--- config.mk ---
export PLATFORM = ihp-sg13g2
export DESIGN_NAME = fetch_stage
export DESIGN_NICKNAME = d
export VERILOG_FILES = /design/src/rtl/fetch_stage.sv
export SDC_FILE = /design/constraint.sdc
export NUM_CORES = 1
export LEC_CHECK = 0
export ABC_AREA = 1
export BUFFER_PORTS_ARGS = -buffer_cell sg13g2_buf_2
export CORE_MARGIN = 17
export CORE_UTILIZATION = 35
export CTS_CLUSTER_SIZE = 6
export DETAILED_ROUTE_END_ITERATION = 7
export PLACE_DENSITY = 0.61
export SETUP_SLACK_MARGIN = 0.3
export SLEW_MARGIN = 10
export SYNTH_ARGS = -nofsm -noshare
export SYNTH_HDL_FRONTEND = slang
export SYNTH_SLANG_ARGS = --single-unit
--- constraint.sdc ---
create_clock -name clk -period 3.15 [get_ports clk]
set_clock_uncertainty 0.15 [all_clocks]
set_input_delay 0.1575 -clock clk [delete_from_list [all_inputs] [get_ports clk]]
set_output_delay 0.1575 -clock clk [all_outputs]
set_load 0.005 [all_outputs]
--- src/rtl/fetch_stage.sv ---
// rtl/fetch_stage.sv - instruction fetch stage with IF/ID register, skid buffer and redirect handling
//
// Purpose:
//   Drives a simple request/ready instruction memory, keeps the fetch PC (PCF)
//   and delivers fetched words into the IF/ID pipeline register. A one-entry
//   skid register absorbs a response that arrives while decode is stalled, and
//   a redirect register remembers an execute-stage branch target until the
//   outstanding fetch for the old PC has been returned and dropped.
//
// Optional feature macro: FETCH_MISALIGN_CHECK_EN
//   Defined   : adds output MisalignF; a PCTarget with [1:0] != 0 is ignored
//               and MisalignF pulses for the cycle of that PCSrc.
//   Undefined : PCTarget[1:0] is forced to 0 and MisalignF does not exist.
//
// Ports:
//   clk         in   1   rising-edge clock
//   rst_n       in   1   asynchronous active-low reset
//   StallF      in   1   hold PCF and the IF/ID register
//   FlushD      in   1   invalidate the IF/ID register
//   PCSrc       in   1   single-cycle redirect pulse from execute
//   PCTarget    in   32  redirect address
//   imem_req    out  1   fetch request
//   imem_addr   out  32  fetch address
//   imem_ready  in   1   imem_rdata valid this cycle
//   imem_rdata  in   32  fetched word
//   InstrD      out  32  decode-stage instruction (NOP_INSTR when invalid)
//   PCD         out  32  PC of InstrD
//   PCPlus4D    out  32  PCD + 4
//   ValidD      out  1   InstrD holds a real instruction
//   MisalignF   out  1   misaligned redirect target seen (macro builds only)

module fetch_stage #(
  parameter logic [31:0] RESET_VECTOR = 32'h0000_0000,
  parameter logic [31:0] NOP_INSTR    = 32'h0000_0013
) (
  input  logic        clk,
  input  logic        rst_n,
  input  logic        StallF,
  input  logic        FlushD,
  input  logic        PCSrc,
  input  logic [31:0] PCTarget,
  output logic        imem_req,
  output logic [31:0] imem_addr,
  input  logic        imem_ready,
  input  logic [31:0] imem_rdata,
  output logic [31:0] InstrD,
  output logic [31:0] PCD,
  output logic [31:0] PCPlus4D,
  output logic        ValidD
`ifdef FETCH_MISALIGN_CHECK_EN
  ,
  output logic        MisalignF
`endif
);

  typedef enum logic [1:0] {
    FETCH   = 2'd0,
    HOLD    = 2'd1,
    DISCARD = 2'd2
  } state_t;

  state_t      state_q, state_d;
  logic [31:0] pcf_q, pcf_d;
  logic        started_q;

  logic [31:0] skid_instr_q, skid_instr_d;
  logic [31:0] skid_pc_q, skid_pc_d;

  logic        redir_valid_q, redir_valid_d;
  logic [31:0] redir_pc_q, redir_pc_d;

  logic [31:0] instr_q, instr_d;
  logic [31:0] pcd_q, pcd_d;
  logic [31:0] pcp4_q, pcp4_d;
  logic        valid_q, valid_d;

  logic        load_ifid;
  logic [31:0] ld_instr;
  logic [31:0] ld_pc;

  logic        pcsrc_ok;
  logic [31:0] target_in;
  logic        redirect_pending;
  logic [31:0] redirect_pc;
  logic [31:0] pc_plus4;
  logic        fire;

  // Redirect acceptance: either reject misaligned targets or align them.
`ifdef FETCH_MISALIGN_CHECK_EN
  logic misaligned;
  assign misaligned = (PCTarget[1:0] != 2'b00);
  assign pcsrc_ok   = PCSrc & ~misaligned;
  assign target_in  = PCTarget;
  assign MisalignF  = PCSrc & misaligned;
`else
  logic unused_target_bits;
  assign unused_target_bits = ^PCTarget[1:0];
  assign pcsrc_ok  = PCSrc;
  assign target_in = {PCTarget[31:2], 2'b00};
`endif

  // A PCSrc arriving this cycle wins over an older latched target.
  assign redirect_pending = pcsrc_ok | redir_valid_q;
  assign redirect_pc      = pcsrc_ok ? target_in : redir_pc_q;

  assign pc_plus4 = pcf_q + 32'd4;

  // started_q keeps the request low for the first cycle out of reset, so
  // no request is ever presented while rst_n is asserted.
  assign imem_req  = started_q & (state_q != HOLD);
  assign imem_addr = pcf_q;
  assign fire      = imem_req & imem_ready;

  assign InstrD   = instr_q;
  assign PCD      = pcd_q;
  assign PCPlus4D = pcp4_q;
  assign ValidD   = valid_q;

  always_comb begin
    state_d      = state_q;
    pcf_d        = pcf_q;
    skid_instr_d = skid_instr_q;
    skid_pc_d    = skid_pc_q;
    // Every accepted PCSrc is recorded; the state logic clears it when used.
    redir_valid_d = redir_valid_q | pcsrc_ok;
    redir_pc_d    = pcsrc_ok ? target_in : redir_pc_q;
    load_ifid     = 1'b0;
    ld_instr      = imem_rdata;
    ld_pc         = pcf_q;

    case (state_q)
      FETCH: begin
        if (redirect_pending) begin
          if (fire || !started_q) begin
            // Nothing outstanding (or it returns now and is dropped):
            // redirect takes effect on this edge.
            pcf_d         = redirect_pc;
            redir_valid_d = 1'b0;
          end else begin
            // The request for the old PC is in flight; wait for it and
            // throw it away before switching to the target.
            state_d = DISCARD;
          end
        end else if (fire) begin
          pcf_d = pc_plus4;
          if (StallF) begin
            skid_instr_d = imem_rdata;
            skid_pc_d    = pcf_q;
            state_d      = HOLD;
          end else begin
            load_ifid = 1'b1;
          end
        end
      end

      HOLD: begin
        if (redirect_pending) begin
          // Skid word belongs to the wrong path; drop it.
          skid_instr_d  = 32'd0;
          skid_pc_d     = 32'd0;
          pcf_d         = redirect_pc;
          redir_valid_d = 1'b0;
          state_d       = FETCH;
        end else if (!StallF) begin
          load_ifid = 1'b1;
          ld_instr  = skid_instr_q;
          ld_pc     = skid_pc_q;
          state_d   = FETCH;
        end
      end

      DISCARD: begin
        // imem_req/imem_addr stay on the old PC until it is answered.
        if (imem_ready) begin
          pcf_d         = redirect_pc;
          redir_valid_d = 1'b0;
          state_d       = FETCH;
        end
      end

      default: begin
        state_d = FETCH;
      end
    endcase
  end

  // IF/ID next value; FlushD overrides both a load and a stall hold.
  always_comb begin
    instr_d = instr_q;
    pcd_d   = pcd_q;
    pcp4_d  = pcp4_q;
    valid_d = valid_q;
    if (load_ifid) begin
      instr_d = ld_instr;
      pcd_d   = ld_pc;
      pcp4_d  = ld_pc + 32'd4;
      valid_d = 1'b1;
    end
    if (FlushD) begin
      instr_d = NOP_INSTR;
      valid_d = 1'b0;
    end
  end

  always_ff @(posedge clk or negedge rst_n) begin
    if (!rst_n) begin
      state_q       <= FETCH;
      pcf_q         <= RESET_VECTOR;
      started_q     <= 1'b0;
      skid_instr_q  <= 32'd0;
      skid_pc_q     <= 32'd0;
      redir_valid_q <= 1'b0;
      redir_pc_q    <= 32'd0;
      instr_q       <= NOP_INSTR;
      pcd_q         <= 32'd0;
      pcp4_q        <= 32'd0;
      valid_q       <= 1'b0;
    end else begin
      state_q       <= state_d;
      pcf_q         <= pcf_d;
      started_q     <= 1'b1;
      skid_instr_q  <= skid_instr_d;
      skid_pc_q     <= skid_pc_d;
      redir_valid_q <= redir_valid_d;
      redir_pc_q    <= redir_pc_d;
      instr_q       <= instr_d;
      pcd_q         <= pcd_d;
      pcp4_q        <= pcp4_d;
      valid_q       <= valid_d;
    end
  end

endmodule

==> run_results.csv, run 1 <==
group,metric,value,unit
run,max_cap_viol_count,0,
layout,nets,1814,
global_route,grt_usage,7.73,%
synth,yosys_warnings,1,
global_route,grt_pass1_wl,69900,µm
detailed_routing,viasPerCell,5.69,
timing,max_freq,0.379,GHz
critical_path,regToRegStartpoint,"state_q[0]",
detailed_routing,vias,9927,
timing,period_share,83.7,%
synth,synth_top_flop_cell,"dfrbpq_1",
synth,synth_cell_type_count,29,
clock_network,cts.path.max_buffers,3,
critical_path,setup.worst_path.end,"PCPlus4D[28]",
clock_network,cts.sinks,227,
outcome,status,"completed",
die,tapCellCount,0,
critical_path,crit_type,"flop to flop",
synth,syn-num-nets,1422,
placement,gp_congestion,0.491,
clock_network,numCtsBuffers,47,
die,initial_utilization,35.6,%
timing,slew_headroom,83.7,%
die,die_area,76300,µm²
global_route,grt_max_degree,9,
die,die_h,276,µm
placement,io_buffers,197,
synth,syn_area,20500,µm²
hold_path,min_from,"imem_rdata[14]",
timing,maxSlewViolCount,0,
detailed_routing,drt-total-wl,45800,µm
power,p_switching,2.86,mW
global_route,antenna_found_initial,0,
detailed_routing,drt_pass1_iterations,4,
placement,dp_hpwl,36000,µm
clock_network,cts_root_buf,"buf_8",
critical_path,end_kind,"flop",
power,finalPower,11.1,mW
synth,ys_seq_area_share,54.1,%
hold_path,hold_class,"primary input to flop",
synth,synth_seq_cells,227,
clock_network,cts_tree,"built",
power,netSwitchingFraction,25.7,%
critical_path,path_max_fanout,7,
clock_network,htreeDepth,3,
global_route,grt_pass1_vias,10500,
critical_path,reg2reg_to,"PCPlus4D[28]",
timing,setup_viol,0,
clock_network,clkTransAtPathRegs,20,ps
power,p_per_area,429,nW/µm²
die,die_width,276,µm
die,core_region_area,57600,µm²
power,irDropWorstVdd,8.70,mV
detailed_routing,wl_per_cell,26.2,µm
placement,placed_cells,1609,
die,rows,63,
power,pwr-share-clk,26.8,%
power,seqPwrFrac,50.3,%
global_route,gr-total-overflow,0,
critical_path,cp-startpoint,"state_q[0]",
timing,hold_viol_final,0,
power,pwr-share-comb,22.9,%
layout,nFillCells,3529,
detailed_routing,drc,0,
critical_path,reg2reg_depth,17,
synth,synthCells,1352,
power,p_int,8.28,mW
layout,drive_above_1_share,16.5,%
die,io_pins,200,
timing,tns,0,ps
detailed_routing,antenna_left,0,
critical_path,regToRegSetupSlack,510,ps
layout,area_growth,26.6,%
critical_path,critPathRequiredTime,3190,ps
timing,drv_fanout,0,
layout,diodes,0,
critical_path,arrival,2670,ps
critical_path,start_kind,"flop",
layout,fin_cells,1745,
clock_network,insertion_delay,300,ps
timing,tightest_slew,409,ps
detailed_routing,drtIter0Drc,460,
timing,rsz0062_at_grt,"false",
timing,fin_crit,2640,ps
power,leakagePower,2130,nW
synth,syn_avg_cell_area,15.2,µm²
[power by group through the flow]
stage          sequential (mW)  clock, mW  combinational, mW
2_1_floorplan             5.50          0               1.43
3_3_place_gp              5.62          0               2.47
3_5_place_dp              5.64          0               2.50
4_1_cts                   5.61       3.02               2.57
5_1_grt                   5.69       3.13               2.90
6_report                  5.61       2.99               2.55
[worst max-delay path: stages, from the launching register on]
cell      delay (ps)
dfrbpq_1         210
inv_1             70
nor2_2           100
nand2_2          150
nand2_2           50
o21ai_1          160
nor3_2           170
nand4_1          200
nor3_2           170
nand4_1          190
nor3_2           160
nand4_1          130
buf_2            110
nor3_2           180
nand3_1          160
nand2_1           60
nand3_1           70
nand2_1           40
[per-layer routing]
metal   GRT usage (%)  share of wire [%]  wire length (µm)  vias to the layer above
Metal3           13.6                 48             21900                      108
Metal1              -                  -                 -                     5337
Metal5              0             0.0087                 4                        -
Metal2           17.6                 51             23200                     4480
Metal4         0.0958                1.6               716                        2
[per-stage QoR]
step,instance area (µm²),hold slack [ps],utilization (%),worst slack (ps)
2_1_floorplan,20500,60.2,-,875
3_3_place_gp,22700,120,39.4,307
3_5_place_dp,22700,116,39.4,224
4_1_cts,25800,0.0735,44.8,381
5_1_grt,26000,1.15,45.1,273
6_report,26000,21.6,45.1,512
[placed cells by master, fill, tap and decap left out, types with 9 or more instances in the layout]
cell type and instances:
buf_16 40, buf_2 205, nand3_1 23, nand4_1 12
o21ai_1 263, buf_1 152, buf_8 9, a22oi_1 15
dfrbpq_1 225, nand2_2 9, dlygate4sd3_1 64, a21oi_1 63
xnor2_1 22, nor2_2 10, mux2_1 22, nand2b_1 65
inv_1 172, nand2_1 247, nor2_1 83
[timing repair]
action | CTS | global route
hold buffers | 64 | 0
setup endpoints to repair | 0 | 18
gates resized for setup | 0 | 7
hold endpoints to repair | 96 | 0
setup buffers | 0 | 22
[sequential cells by signal, summed over array words and instances, names as in the netlist]
name           flops
InstrD            32
PCD               32
PCPlus4D          30
ValidD             1
imem_addr         32
redir_pc_q        32
redir_valid_q      1
skid_instr_q      32
skid_pc_q         32
started_q          1
state_q            2
[kinds of logic (layout without fill, tap and decap cells)]
logic type / count (synthesis) / count (layout) / share of synthesized area, %
simple gates: 475 / 475 / 18.7
mux: 22 / 22 / 1.94
compound gates: 353 / 353 / 16.0
other cells: 1 / 1 / 0.0353
xor+xnor: 22 / 22 / 1.55
buf+inv: 252 / 645 / 7.68
flops: 227 / 227 / 54.1
[how the worst min path moves through the flow]
| stage | to | slack, ps | cells after the start |
|---|---|---|---|
| global route | skid_instr_q[20] | 1 | 5 |
| CTS | skid_instr_q[20] | 0.07 | 5 |
| detailed placement | redir_pc_q[1] | 120 | 1 |
| global placement | redir_pc_q[1] | 120 | 1 |
| floorplan | ValidD | 60 | 1 |
| finish | skid_instr_q[14] | 20 | 5 |
[cell usage after synthesis (2+ instances only)]
| master | instances | area, µm² |
|---|---|---|
| o21ai_1 | 263 | 2390 |
| nand2_1 | 248 | 1800 |
| dfrbpq_1 | 227 | 11100 |
| inv_1 | 171 | 931 |
| nor2_1 | 85 | 617 |
| buf_1 | 73 | 530 |
| nand2b_1 | 65 | 590 |
| a21oi_1 | 63 | 572 |
| nand3_1 | 23 | 209 |
| mux2_1 | 22 | 399 |
| xnor2_1 | 22 | 319 |
| a22oi_1 | 15 | 163 |
| nand4_1 | 12 | 131 |
| nand2_2 | 8 | 87.1 |
| nor2_2 | 8 | 87.1 |
| nor3_1 | 8 | 72.6 |
| nor3_2 | 8 | 131 |
| a21o_1 | 7 | 88.9 |
| a221oi_1 | 5 | 72.6 |
| nor2b_1 | 5 | 45.4 |
| buf_2 | 4 | 36.3 |
| and2_1 | 2 | 18.1 |
| buf_8 | 2 | 47.2 |
[layout make-up]
type	count	area (µm²)	area share, %
Clock buffer	49	2030	7.80
Tie cell	1	7.26	0.0279
Timing Repair Buffer	423	4040	15.5
Sequential cell	227	11100	42.8
Clock inverter	1	5.44	0.0209
Inverter	172	949	3.65
Multi-Input combinational cell	872	7840	30.2
Note: power is estimated with default switching activity, not from simulation.
==> run 2, diff against run 1 <==
- ABC_AREA: 1 -> 0
- PLACE_DENSITY: 0.61 -> 0.62
- clock period: 3.15 -> 2.68 ns (I/O delays scaled with it)
==> run_results.csv, run 2 <==
group,metric,value,unit
detailed_routing,wl_metal3,22300,µm
clock_network,post-cts-setup-buffers,0,
critical_path,crit_type,"primary input to flop",
clock_network,cts_tree,"built",
layout,final_cell_mix,"dfrbpq_1, buf_2, buf_1, mux2_1, nand2_1",
synth,synthCells,1140,
timing,maxSlewViolCount,0,
detailed_routing,drt-total-wl,46800,µm
detailed_routing,drc,0,
synth,synthTopCellsByCount,"dfrbpq_1, mux2_1, nand2_1, nor2_1, inv_1",
clock_network,htreeDepth,3,
detailed_routing,wl_per_cell,31.5,µm
die,die_area,75800,µm²
global_route,grt_usage,7.92,%
layout,drive_above_1_share,17.5,%
timing,hold_viol_final,0,
die,die_h,275,µm
synth,yosysMostFrequentCell,"dfrbpq_1",
synth,synth_seq_cells,227,
power,p_per_area,436,nW/µm²
global_route,grt_pass1_vias,9847,
placement,gp_congestion,0.503,
critical_path,regToRegSetupSlack,580,ps
detailed_routing,antenna_left,0,
clock_network,cts_root_buf,"buf_8",
detailed_routing,wl_metal2,23000,µm
synth,syn_area,20400,µm²
timing,rsz0062_at_grt,"false",
hold_path,hold_class,"primary input to async pin",
synth,yosys_warnings,1,
placement,io_buffers,197,
timing,drv_fanout,0,
detailed_routing,drtIter0Drc,526,
synth,synth_top_flop_cell,"dfrbpq_1",
clock_network,cts.path.max_buffers,3,
clock_network,numCtsBuffers,47,
critical_path,critPathRequiredTime,2710,ps
timing,setup_ws,491,ps
synth,syn_avg_cell_area,17.9,µm²
placement,dp_hpwl,36700,µm
run,max_cap_viol_count,0,
detailed_routing,wl_metal4,1440,µm
global_route,grt_max_degree,9,
layout,area_growth,23.7,%
timing,max_freq,0.457,GHz
critical_path,end_kind,"flop",
timing,tightest_slew,390,ps
critical_path,reg2reg_to,"PCPlus4D[9]",
layout,diodes,0,
clock_network,clkTransAtPathRegs,20,ps
clock_network,cts.sinks,227,
synth,synth_cell_type_count,34,
critical_path,regToRegStartpoint,"state_q[1]",
global_route,antenna_found_initial,0,
die,core_region_area,57400,µm²
die,initial_utilization,35.5,%
power,leakagePower,2180,nW
critical_path,start_kind,"primary input",
die,tapCellCount,0,
timing,slew_headroom,84.4,%
synth,yosys.area.top_type,"dfrbpq_1",
clock_network,insertion_delay,310,ps
critical_path,path_max_fanout,8,
timing,period_share,81.7,%
synth,synth_area_leaders,"dfrbpq_1, mux2_1, a22oi_1",
outcome,status,"completed",
detailed_routing,drt_pass1_iterations,5,
global_route,grt_pass1_wl,69800,µm
layout,nets,1557,
detailed_routing,vias,9338,
die,die_width,275,µm
timing,tns,0,ps
die,rows,63,
detailed_routing,viasPerCell,6.28,
global_route,gr-total-overflow,0,
layout,layout_commonest_cell,"dfrbpq_1",
critical_path,reg2reg_depth,10,
critical_path,arrival,2220,ps
synth,ys_seq_area_share,54.5,%
timing,fin_crit,2190,ps
synth,syn-num-nets,1210,
timing,setup_viol,0,
synth,synth_top_area_share,54.5,%
power,irDropWorstVdd,6.71,mV
placement,dp_slack,526,ps
die,io_pins,200,
[run 2: how the worst max path moves through the flow]
stage,endpoint,startpoint,slack [ps],depth (start not counted)
floorplan,PCPlus4D[27],state_q[1],1060,9
global placement,PCPlus4D[9],PCSrc,570,11
detailed placement,PCPlus4D[9],PCSrc,530,10
CTS,PCPlus4D[9],PCSrc,460,12
global route,PCPlus4D[9],PCSrc,340,12
finish,PCPlus4D[9],PCSrc,490,12
[run 2: worst max-delay path: stages]
cell	delay (ps)
dlygate4sd3_1	360
buf_2	130
or2_1	200
nor3_1	300
buf_2	210
buf_2	140
buf_1	170
buf_1	180
nand2_1	80
a21oi_1	100
xnor2_1	110
mux2_1	100
[run 2: metal layers]
| metal | GRT usage (%) | up-vias | part of all wire [%] |
|---|---|---|---|
| Metal1 | - | 4773 | - |
| Metal2 | 18.7 | 4380 | 49 |
| Metal3 | 13.5 | 182 | 48 |
| Metal4 | 0 | 3 | 3.1 |
| Metal5 | 0 | - | 0.013 |
[run 2: layout make-up]
class	instances	area [µm²]
fill	3387	32200
sequential	227	11100
multi-input combinational	713	7630
timing repair buffer	410	3970
clock buffer	49	2030
inverter	87	474
tie	1	7.26
clock inverter	1	5.44
[run 2: cell families (layout without fill, tap and decap cells)]
| logic type | Yosys count | count (layout) | synth area share, % |
|---|---|---|---|
| mux | 101 | 101 | 8.99 |
| buf+inv | 199 | 547 | 8.05 |
| simple gates | 359 | 359 | 15.2 |
| compound gates | 223 | 223 | 11.1 |
| flops | 227 | 227 | 54.5 |
| xor+xnor | 30 | 30 | 2.14 |
| other cells | 1 | 1 | 0.0356 |
[run 2: power breakdown]
group	switching (mW)	internal, mW
combinational	0.767	0.735
sequential	0.398	5.58
clock	1.11	2.40
total	2.27	8.72
[run 2: what timing repair did]
action                                 4_1_cts  5_1_grt
endpoints found under the hold margin      121        0
resized for setup                            0        0
hold buffers                                68        0
[run 2: through the flow]
step	total power [mW]	cell area [µm²]	cells	hold slack, ps	utilization (%)
3_3_place_gp	7.45	22100	1370	117	38.5
2_1_floorplan	6.73	20400	1140	42.1	-
3_5_place_dp	7.48	22100	1370	116	38.5
4_1_cts	11.1	25200	1488	68.7	44.0
5_1_grt	11.4	25200	1488	80.4	44.0
6_report	11.0	25200	1488	81.8	44.0
==> run 3, diff against run 2 <==
- ABC_AREA: 0 -> 1
- PLACE_DENSITY: 0.62 -> 0.64
- clock period: 2.68 -> 1.82 ns (I/O delays scaled with it)
==> run_results.csv, run 3 (synthesis results as in run 1) <==
group,metric,value,unit
outcome,status,"complete, but fails checks",
outcome,violations,"negative setup slack",
timing,rsz0062_at_grt,"true",
timing,setup_ws,-737,ps
layout,multi_input_area,8020,µm²
critical_path,reg2reg_depth,21,
global_route,grt_pass1_vias,11800,
power,p_switching,5.55,mW
run,max_cap_viol_count,0,
timing,tns,-25330,ps
hold_path,hold_depth,4,
timing,max_freq,0.391,GHz
clock_network,insertion_delay,310,ps
critical_path,start_kind,"flop",
critical_path,regToRegStartpoint,"state_q[0]",
critical_path,path_max_fanout,8,
timing,tightest_slew,259,ps
power,pwr-share-comb,28.8,%
timing,maxSlewViolCount,0,
detailed_routing,viasPerCell,5.51,
die,core_region_area,57600,µm²
power,seqPwrFrac,46.3,%
placement,dp_hpwl,38200,µm
die,initial_utilization,35.6,%
timing,drv_fanout,0,
detailed_routing,wl_metal4,1970,µm
clock_network,numCtsBuffers,47,
detailed_routing,drtIter0Drc,512,
global_route,grt_max_degree,9,
clock_network,htreeDepth,3,
hold_path,min_delay_worst_endpoint,"state_q[0]",
detailed_routing,wl_metal2,26800,µm
hold_path,min_from,"StallF",
clock_network,cts_tree,"built",
detailed_routing,vias,11500,
die,die_width,276,µm
detailed_routing,drc,0,
global_route,grt_usage,8.71,%
global_route,grt_pass1_wl,78700,µm
layout,nFillCells,3266,
detailed_routing,drt-total-wl,52100,µm
hold_path,hold_class,"primary input to flop",
die,tapCellCount,0,
critical_path,arrival,2590,ps
timing,period_share,140,%
timing,fin_crit,2560,ps
timing,slew_headroom,89.7,%
placement,io_buffers,197,
power,leakagePower,1980,nW
layout,drive_above_1_share,23.2,%
critical_path,end_kind,"flop",
placement,gp_congestion,0.499,
global_route,gr-total-overflow,0,
layout,nets,2159,
detailed_routing,wl_per_cell,24.9,µm
die,io_pins,200,
critical_path,reg2reg_to,"PCPlus4D[28]",
detailed_routing,drt_pass1_iterations,5,
die,die_h,276,µm
clock_network,cts.sinks,227,
layout,final_cell_mix,"buf_1, buf_2, o21ai_1, dfrbpq_1, nand2_1",
critical_path,regToRegSetupSlack,-740,ps
timing,hold_viol_final,0,
power,irDropWorstVdd,15.2,mV
layout,diodes,0,
power,p_int,15.4,mW
clock_network,clkTransAtPathRegs,20,ps
die,rows,63,
detailed_routing,antenna_left,0,
power,pwr-share-clk,25.0,%
clock_network,cts.path.max_buffers,3,
layout,fin_util,51.4,%
die,die_area,76300,µm²
timing,setup_viol,120,
critical_path,crit_type,"flop to flop",
power,netSwitchingFraction,26.5,%
global_route,antenna_found_initial,0,
layout,register_area,11100,µm²
critical_path,critPathRequiredTime,1850,ps
detailed_routing,wl_metal3,23300,µm
clock_network,cts_root_buf,"buf_8",
layout,area_growth,44.3,%
power,p_per_area,707,nW/µm²
layout,layout_commonest_cell,"buf_1",
run 3: power groups by stage:
stage,Combinational (mW),Clock (mW),Sequential [mW]
6_report,6.03,5.23,9.69
5_1_grt,6.70,5.49,9.82
4_1_cts,5.77,5.28,9.69
3_5_place_dp,5.20,0,9.73
3_3_place_gp,5.13,0,9.71
2_1_floorplan,2.59,0,9.54
run 3: worst max-delay path by stage:
stage	end	cells past startpoint	startpoint
finish	PCPlus4D[28]	21	state_q[0]
global route	PCPlus4D[30]	21	state_q[0]
floorplan	PCPlus4D[30]	17	state_q[0]
global placement	PCPlus4D[28]	18	redir_valid_q
detailed placement	PCPlus4D[28]	17	state_q[0]
CTS	PCPlus4D[30]	17	state_q[0]
run 3: layer usage:
layer   GRT usage (%)  share of wire (%)  vias to the layer above
Metal1              -                  -                     6029
Metal3           14.3                 45                      290
Metal2           20.9                 51                     5221
Metal4          0.220                3.8                        0
Metal5              0                  0                        -
run 3: metrics by stage:
step / worst slack (ps) / area, µm² / cells / power [mW] / hold slack, ps
6_report: -737 / 29600 / 2094 / 20.9 / 18.5
5_1_grt: -882 / 29600 / 2094 / 22.0 / 23.1
4_1_cts: -441 / 29100 / 2063 / 20.7 / 3.12
3_5_place_dp: -477 / 24800 / 1819 / 14.9 / 101
3_3_place_gp: -413 / 24800 / 1817 / 14.8 / 97.4
2_1_floorplan: -423 / 20800 / 1352 / 12.1 / -6.28
run 3: final cells by class:
cell class	count	area share [%]
Sequential cell	227	37.5
Multi-Input combinational cell	872	27.1
Timing Repair Buffer	768	25.1
Clock buffer	53	6.94
Inverter	172	3.33
Tie cell	1	0.0245
Clock inverter	1	0.0184
run 3: worst max-delay path, cell delays in order, from the launching register on:
cell	delay, ps
dfrbpq_2	200
inv_4	30
nor2_2	30
nand2_2	90
buf_1	100
nand2_1	80
nand2_2	60
nand2_2	70
nor3_2	110
nand4_1	200
nor3_2	170
buf_1	110
nand4_1	110
buf_2	120
nor3_2	100
nand4_1	160
nor3_2	150
buf_2	120
nand3_1	120
nand2_1	60
nand3_1	70
nand2_1	40
run 3: what timing repair did:
action / 4_1_cts / 5_1_grt
setup buffers: 124 / 31
pin swaps: 23 / 41
endpoints found under the hold margin: 128 / 0
hold buffers: 66 / 0
setup endpoints to repair: 191 / 191
gates resized for setup: 73 / 74
